**src/rtl/fetch_ctrl.sv**
```systemverilog
// Fetch-stage PC sequencer and inst-SRAM request controller with output register and 1-entry skid buffer.
// Optional macro FETCH_ADEL_EN: misaligned fetch PCs raise if_adel and halt fetch until redirected.
module fetch_ctrl #(
  parameter logic [31:0] RESET_ADDR = 32'hbfc00000
) (
  input  logic        clk,
  input  logic        rst,
  input  logic        redirect_valid,
  input  logic [31:0] redirect_pc,
  input  logic        stall_id,
  output logic        inst_req,
  output logic [31:0] inst_addr,
  input  logic        inst_addr_ok,
  input  logic        inst_data_ok,
  input  logic [31:0] inst_rdata,
  output logic        if_valid,
  output logic [31:0] if_pc,
  output logic [31:0] if_pc_add_4,
  output logic [31:0] if_inst,
  output logic        if_adel
);

  typedef enum logic [1:0] {
    S_REQ  = 2'd0,
    S_WAIT = 2'd1,
    S_HOLD = 2'd2
`ifdef FETCH_ADEL_EN
    , S_HALT = 2'd3
`endif
  } state_e;

  state_e      state_q, state_d;
  logic [31:0] pc_q, pc_d;
  logic [31:0] req_pc_q, req_pc_d;
  logic        discard_q, discard_d;
  logic [31:0] sk_pc_q, sk_pc_d;
  logic [31:0] sk_inst_q, sk_inst_d;
  logic        if_valid_q, if_valid_d;
  logic [31:0] if_pc_q, if_pc_d;
  logic [31:0] if_pc_add_4_q, if_pc_add_4_d;
  logic [31:0] if_inst_q, if_inst_d;
  logic        if_adel_q, if_adel_d;
  logic        out_free;
  logic        pc_misaligned;

`ifdef FETCH_ADEL_EN
  assign pc_misaligned = (pc_q[1:0] != 2'b00);
`else
  assign pc_misaligned = 1'b0;
`endif

  always_ff @(posedge clk) begin
    if (rst) begin
      state_q       <= S_REQ;
      pc_q          <= RESET_ADDR;
      req_pc_q      <= '0;
      discard_q     <= 1'b0;
      sk_pc_q       <= '0;
      sk_inst_q     <= '0;
      if_valid_q    <= 1'b0;
      if_pc_q       <= RESET_ADDR;
      if_pc_add_4_q <= RESET_ADDR + 32'd4;
      if_inst_q     <= '0;
      if_adel_q     <= 1'b0;
    end else begin
      state_q       <= state_d;
      pc_q          <= pc_d;
      req_pc_q      <= req_pc_d;
      discard_q     <= discard_d;
      sk_pc_q       <= sk_pc_d;
      sk_inst_q     <= sk_inst_d;
      if_valid_q    <= if_valid_d;
      if_pc_q       <= if_pc_d;
      if_pc_add_4_q <= if_pc_add_4_d;
      if_inst_q     <= if_inst_d;
      if_adel_q     <= if_adel_d;
    end
  end

  always_comb begin
    state_d       = state_q;
    pc_d          = pc_q;
    req_pc_d      = req_pc_q;
    discard_d     = discard_q;
    sk_pc_d       = sk_pc_q;
    sk_inst_d     = sk_inst_q;
    if_valid_d    = if_valid_q;
    if_pc_d       = if_pc_q;
    if_pc_add_4_d = if_pc_add_4_q;
    if_inst_d     = if_inst_q;
    if_adel_d     = if_adel_q;
    out_free      = !if_valid_q || !stall_id;

    if (if_valid_q && !stall_id) if_valid_d = 1'b0;

    if (redirect_valid) begin
      // Skid contents are implicitly dropped: skid is only occupied in HOLD.
      pc_d       = redirect_pc;
      if_valid_d = 1'b0;
      if_adel_d  = 1'b0;
      unique case (state_q)
        S_REQ: begin
          if (inst_req && inst_addr_ok) begin
            discard_d = 1'b1;
            state_d   = S_WAIT;
          end
        end
        S_WAIT: begin
          if (inst_data_ok) begin
            discard_d = 1'b0;
            state_d   = S_REQ;
          end else begin
            discard_d = 1'b1;
          end
        end
        default: state_d = S_REQ;
      endcase
    end else begin
      unique case (state_q)
        S_REQ: begin
          if (pc_misaligned) begin
`ifdef FETCH_ADEL_EN
            if (out_free) begin
              if_valid_d    = 1'b1;
              if_pc_d       = pc_q;
              if_pc_add_4_d = pc_q + 32'd4;
              if_inst_d     = '0;
              if_adel_d     = 1'b1;
              state_d       = S_HALT;
            end
`endif
          end else if (inst_addr_ok) begin
            req_pc_d = pc_q;
            pc_d     = pc_q + 32'd4;
            state_d  = S_WAIT;
          end
        end
        S_WAIT: begin
          if (inst_data_ok) begin
            if (discard_q) begin
              discard_d = 1'b0;
              state_d   = S_REQ;
            end else if (out_free) begin
              if_valid_d    = 1'b1;
              if_pc_d       = req_pc_q;
              if_pc_add_4_d = req_pc_q + 32'd4;
              if_inst_d     = inst_rdata;
              if_adel_d     = 1'b0;
              state_d       = S_REQ;
            end else begin
              sk_pc_d   = req_pc_q;
              sk_inst_d = inst_rdata;
              state_d   = S_HOLD;
            end
          end
        end
        S_HOLD: begin
          if (!stall_id) begin
            if_valid_d    = 1'b1;
            if_pc_d       = sk_pc_q;
            if_pc_add_4_d = sk_pc_q + 32'd4;
            if_inst_d     = sk_inst_q;
            if_adel_d     = 1'b0;
            state_d       = S_REQ;
          end
        end
        default: state_d = state_q;
      endcase
    end
  end

  always_comb begin
    inst_req    = (state_q == S_REQ) && !pc_misaligned;
`ifdef FETCH_ADEL_EN
    inst_addr   = pc_q;
`else
    inst_addr   = {pc_q[31:2], 2'b00};
`endif
    if_valid    = if_valid_q;
    if_pc       = if_pc_q;
    if_pc_add_4 = if_pc_add_4_q;
    if_inst     = if_inst_q;
    if_adel     = if_adel_q;
  end

endmodule
```
**config.mk**
```make
export PLATFORM = ihp-sg13g2
export DESIGN_NAME = fetch_ctrl
export DESIGN_NICKNAME = d
export VERILOG_FILES = /design/src/rtl/fetch_ctrl.sv
export SDC_FILE = /design/constraint.sdc
export NUM_CORES = 1
export LEC_CHECK = 0
export ABC_AREA = 1
export BUFFER_PORTS_ARGS = -buffer_cell sg13g2_buf_2
export CAP_MARGIN = 20
export CORE_ASPECT_RATIO = 0.9
export CORE_MARGIN = 20
export CORE_UTILIZATION = 30
export CTS_CLUSTER_SIZE = 7
export DETAILED_ROUTE_END_ITERATION = 16
export PLACE_DENSITY = 0.52
export SYNTH_ARGS = -nofsm -noshare
export SYNTH_HDL_FRONTEND = slang
export SYNTH_SLANG_ARGS = --single-unit
```
**constraint.sdc**
```tcl
create_clock -name clk -period 3.3 [get_ports clk]
set_input_delay 0.165 -clock clk [delete_from_list [all_inputs] [get_ports clk]]
set_output_delay 0.165 -clock clk [all_outputs]
set_load 0.02 [all_outputs]
```
Word-level counts from Yosys, hierarchy flattened
Cells that the tools add are included.
{"block": "totals", "inputBits": 70, "output_inout_bits": 131, "ff_bits": 229, "elab_cells": 92}
{"block": "op_classes", "n_addsub": 3, "bitwise": 3, "n_eq_ne": 9, "mux": 45, "reduce_logical": 21}
{"operator": "$mux W32", "count": 15}
{"operator": "$pmux W32 S2", "count": 3}
{"operator": "$add A32 B3 Y32 const B", "count": 3}
{"operator": "$mux W2", "count": 8}
{"operator": "$reduce_and A5 Y1", "count": 3}
{"operator": "$mux W1", "count": 14}
{"operator": "$reduce_bool A2 Y1", "count": 6}
{"operator": "$ne A3 B3 Y1 const B", "count": 3}
{"operator": "$ne A2 B2 Y1 const B", "count": 4}
{"operator": "$pmux W1 S2", "count": 3}
{"operator": "$pmux W2 S3", "count": 1}
{"operator": "$reduce_and A6 Y1", "count": 1}
{"operator": "$pmux W2 S2", "count": 1}
{"operator": "$reduce_and A4 Y1", "count": 1}
{"operator": "$reduce_bool A4 Y1", "count": 1}
{"operator": "$not A1 Y1", "count": 3}
{"operator": "$reduce_and A3 Y1", "count": 1}
{"operator": "$eq A2 B1 Y1 const B", "count": 1}
{"operator": "$eq A2 B2 Y1 const B", "count": 1}
{"operator": "$logic_and A1 B1 Y1", "count": 2}
{"operator": "$logic_not A1 Y1", "count": 2}
{"operator": "$logic_not A2 Y1", "count": 1}
{"operator": "$reduce_and A2 Y1", "count": 1}
{"operator": "$reduce_or A2 Y1", "count": 1}
{"operator": "$logic_or A1 B1 Y1", "count": 1}

Longest topological paths before layout
{"block": "depth", "depth_word": 7, "depth_mapped": 25, "ltp_nobuf": 25}

Worst setup path before layout
Ideal clock, no wire load.
{"block": "synth_timing", "path_type": "register to register", "startpoint": "reg state_q[1]", "endpoint": "reg if_pc_add_4_q[31], in the netlist if_pc_add_4[31]", "setup_time_ps": 126, "n_path_buf": 3, "path_stages_with_launch": 20, "period_less_slack_ps": 2640, "t_required_ps": 3174, "t_arrival_ps": 2514, "path_slack_ps": 660, "cell_sequence": "dfrbpq_1 buf_16 nand2_2 buf_8 nand2b_2 o21ai_1 nor3_2 nand4_1 nor3_2 nand4_1 nor3_2 nand4_1 buf_4 nor3_2 nand3_1 nor3_2 nand3_1 nor3_2 nand2b_1 nand3_1"}
{"block": "synth_via", "elab_chain_cells": 3, "word_cells_on_any_way": 9, "classes_between": "eq/ne: 6; mux: 1; reduce/logical: 2"}
{"item": "start, declared", "line": "32", "text": "state_e state_q, state_d;"}
{"item": "start signal, assigned", "line": "66", "text": "state_q <= state_d;"}
{"item": "$eq A2 B1 Y1 / $eq A2 B2 Y1 (equally long branches)", "line": "119", "text": "unique case (state_q)"}
{"item": "$ne A2 B2 Y1 (no line) / $reduce_bool A2 Y1 (equally long branches)"}
{"item": "$reduce_and A6 Y1 (no line)"}
{"item": "end signal, assigned", "line": "62", "text": "if_pc_add_4_q <= RESET_ADDR + 32'd4;"}
{"item": "end signal, assigned", "line": "74", "text": "if_pc_add_4_q <= if_pc_add_4_d;"}
{"item": "end, declared", "line": "40", "text": "logic [31:0] if_pc_add_4_q, if_pc_add_4_d;"}
Several ways; a longest one is shown, not always the timed one.
A chain may end at the register's enable or synchronous reset.

Final worst setup path
{"block": "layout_timing", "startpoint": "reg state_q[1]", "endpoint": "reg if_pc_add_4_q[30], in the netlist if_pc_add_4[30]"}
Same word-level chain as after synthesis.

==> metrics.txt <==
status finished, final reports clean; critical-path cell list nand2_2, buf_1, buf_1, nand2b_1, o21ai_1, inv_1, nand4_1, nor3_2, nand4_1, nor3_2, nand4_1, buf_2, nor3_2, nand4_1, nor3_1, nand4_1, nand2_1, nand2_1, a21oi_1; vias in the first global route 9783; Slew Limit Fails 0; Min Hold Slack 55.49 ps; total number of vias 9209; clock slew at reported path FFs 20 ps; setup violators final 0; Worst Path Required 3470 ps; GP Congestion 0.5195; Pwr per Cell Area 284.8 nW/um^2; worst skew pair latency 300 ps; Final min period 2934 ps; Max Cap Violations 0; # Taps 0; Max Clk Rate 0.3409 GHz; Worst Slack Setup Final 366.2 ps; dpl cells 1674; leakage 2641 nW; Iter 0 DRT Violations 279; CP max-delay cell dfrbpq_1; width of the die 312.4 um; wire length per cell after detailed routing 25.98 um; clk_skew 9.314 ps; Via density 5.323; Buffers on Ports 197; Die H 285.2 um; Worst Path Arrival 3100 ps; most frequent cells in the layout a21oi_1, dfrbpq_1, tiehi; GRT Util Overall 6.452%; setup TNS 0 ps; critical path type reg -> reg; Layout area overhead 26.63%; Core Region 65840 sq um; Max Fanout on Critical Path 8; Netlist Area Pre-Place 20030 sq um; Max VDD drop 0.002841 V; CTS root buffer buf_8; post-layout net count 1794; RSZ-0062 raised after global routing no; layout cell share with drive strength beyond 1 16.65%; Seq. cell area 11070 sq um; final antenna-violating net count 0; first-pass GRT wire length 67070 um; initial core utilization 30.43%; CTS tree built; Crit path top cell by count nand4_1; YS warnings 1; Synth Flop Type dfrbpq_1; Tcrit/Tclk final 88.90%; initial antenna violation count 0; Ports 201; detailed placement HPWL 36420 um; Startpoint Class flop; register area share after synthesis 55.26%; Worst Hold Class in -> reg; final hold violations 0; final wirelength 44940 um; TritonCTS buffer count 42; Antenna diodes 0; Post-Syn Instances 1250; final std cells w/o fill 1730; most common cell after layout, fill and taps aside a21oi_1; Slew @ Worst Pin 479.8 ps; Max clock buf depth 3; flops & latches, synth 226; Filler cells 4262; H-tree levels 3; DR pass1 iterations 4; largest net degree at the start of global routing 9; DRC viols 0; pre-CTS setup slack 233.9 ps; CTS sink cnt 226; die area 89080 sq um; Crit. End Element flop; Rows 64; multi-input logic area 6984 sq um; Cell variety after synth 33; gr ovfl total 0; Critical Path Max Stage Delay 260 ps; Slew Limit Headroom 80.86%; pins over their fanout limit 0; syn avg cell area 16.03 sq um
[final cells by class]
type	instances	area share, %
flip-flops and latches	226	43.64
multi-input cells	754	27.53
repair buffers	335	11.13
clock buffers	50	8.168
tie cells	229	6.551
inverters	136	2.982
[routing by layer]
layer	vias to the layer above	global-route usage (%)	wire length, um	part of all wire, %
Metal5	-	0	0	0
Metal4	0	0	341	0.76
Metal3	59	12.09	22750	51
Metal2	4043	13.84	21840	49
Metal1	5107	-	-	-
[power by group]
group | internal, mW | switching (mW) | total [mW]
combinational | 0.151 | 0.292 | 0.443
sequential | 3.82 | 0.0572 | 3.88
clock | 2.00 | 0.910 | 2.91
[cell families (layout without fill, tap and decap cells)]
kind of cell / Yosys count / count (layout) / synth area share (%)
buffers and inverters: 268 / 521 / 9.845
other: 2 / 229 / 0.07245
XOR/XNOR: 16 / 16 / 1.159
flip-flops: 226 / 226 / 55.26
AO/OA/AOI/OAI: 517 / 517 / 24.11
AND/OR/NAND/NOR: 221 / 221 / 9.546
[worst max-delay path, delay by kind of cell, from the launching register on]
kind	cells	cell delay, ps
buffers and inverters	4	530
flip-flops	1	260
AO/OA/AOI/OAI	2	150
AND/OR/NAND/NOR	13	1850
[flip-flops by register name, summed over array words and instances, names as in the netlist]
| register | cells |
|---|---|
| if_inst | 32 |
| state_q | 2 |
| if_pc | 32 |
| discard_q | 1 |
| sk_inst_q | 32 |
| req_pc_q | 32 |
| if_valid | 1 |
| sk_pc_q | 32 |
| pc_q | 32 |
| if_pc_add_4 | 30 |
[repair_timing]
| action | in CTS | in global routing |
|---|---|---|
| hold endpoints to repair | 1 | 2 |
| hold buffers | 1 | 1 |
| setup buffers | 0 | 4 |
| endpoints found under the setup margin | 0 | 7 |
| gates resized for setup | 0 | 1 |
[per-stage QoR]
| step | util [%] | total power, mW | area, sq um |
|---|---|---|---|
| floorplan | - | 4.172 | 21680 |
| global placement | 35.27 | 4.348 | 23220 |
| detailed placement | 35.27 | 4.350 | 23220 |
| CTS | 38.44 | 7.286 | 25310 |
| global route | 38.53 | 7.450 | 25370 |
| finish | 38.53 | 7.225 | 25370 |
[cell usage after synthesis (12+ instances only)]
cell type | instances | share of area [%]
a21oi_1 | 254 | 12
a221oi_1 | 13 | 0.94
a22oi_1 | 19 | 1.0
buf_1 | 117 | 4.2
buf_8 | 13 | 1.5
dfrbpq_1 | 226 | 55
inv_1 | 131 | 3.6
nand2_1 | 53 | 1.9
nand2_2 | 12 | 0.65
nand2b_1 | 24 | 1.1
nand3_1 | 28 | 1.3
nor2_1 | 61 | 2.2
o21ai_1 | 222 | 10
xnor2_1 | 14 | 1.0
[final timing paths]
path                            from                            to  slack [ps]  depth (start not counted)
max          state_q[1]$_SDFFE_PP0P_  if_pc_add_4[30]$_SDFFE_PP0P_         370                         19
min reg2reg    if_pc[7]$_SDFFE_PP0P_         if_pc[7]$_SDFFE_PP0P_         280                          2
max reg2reg  state_q[1]$_SDFFE_PP0P_  if_pc_add_4[30]$_SDFFE_PP0P_         370                         19
min                   redirect_valid           if_valid$_SDFF_PP0_          60                          2
No activity file was read; power rests on OpenSTA's default activity.
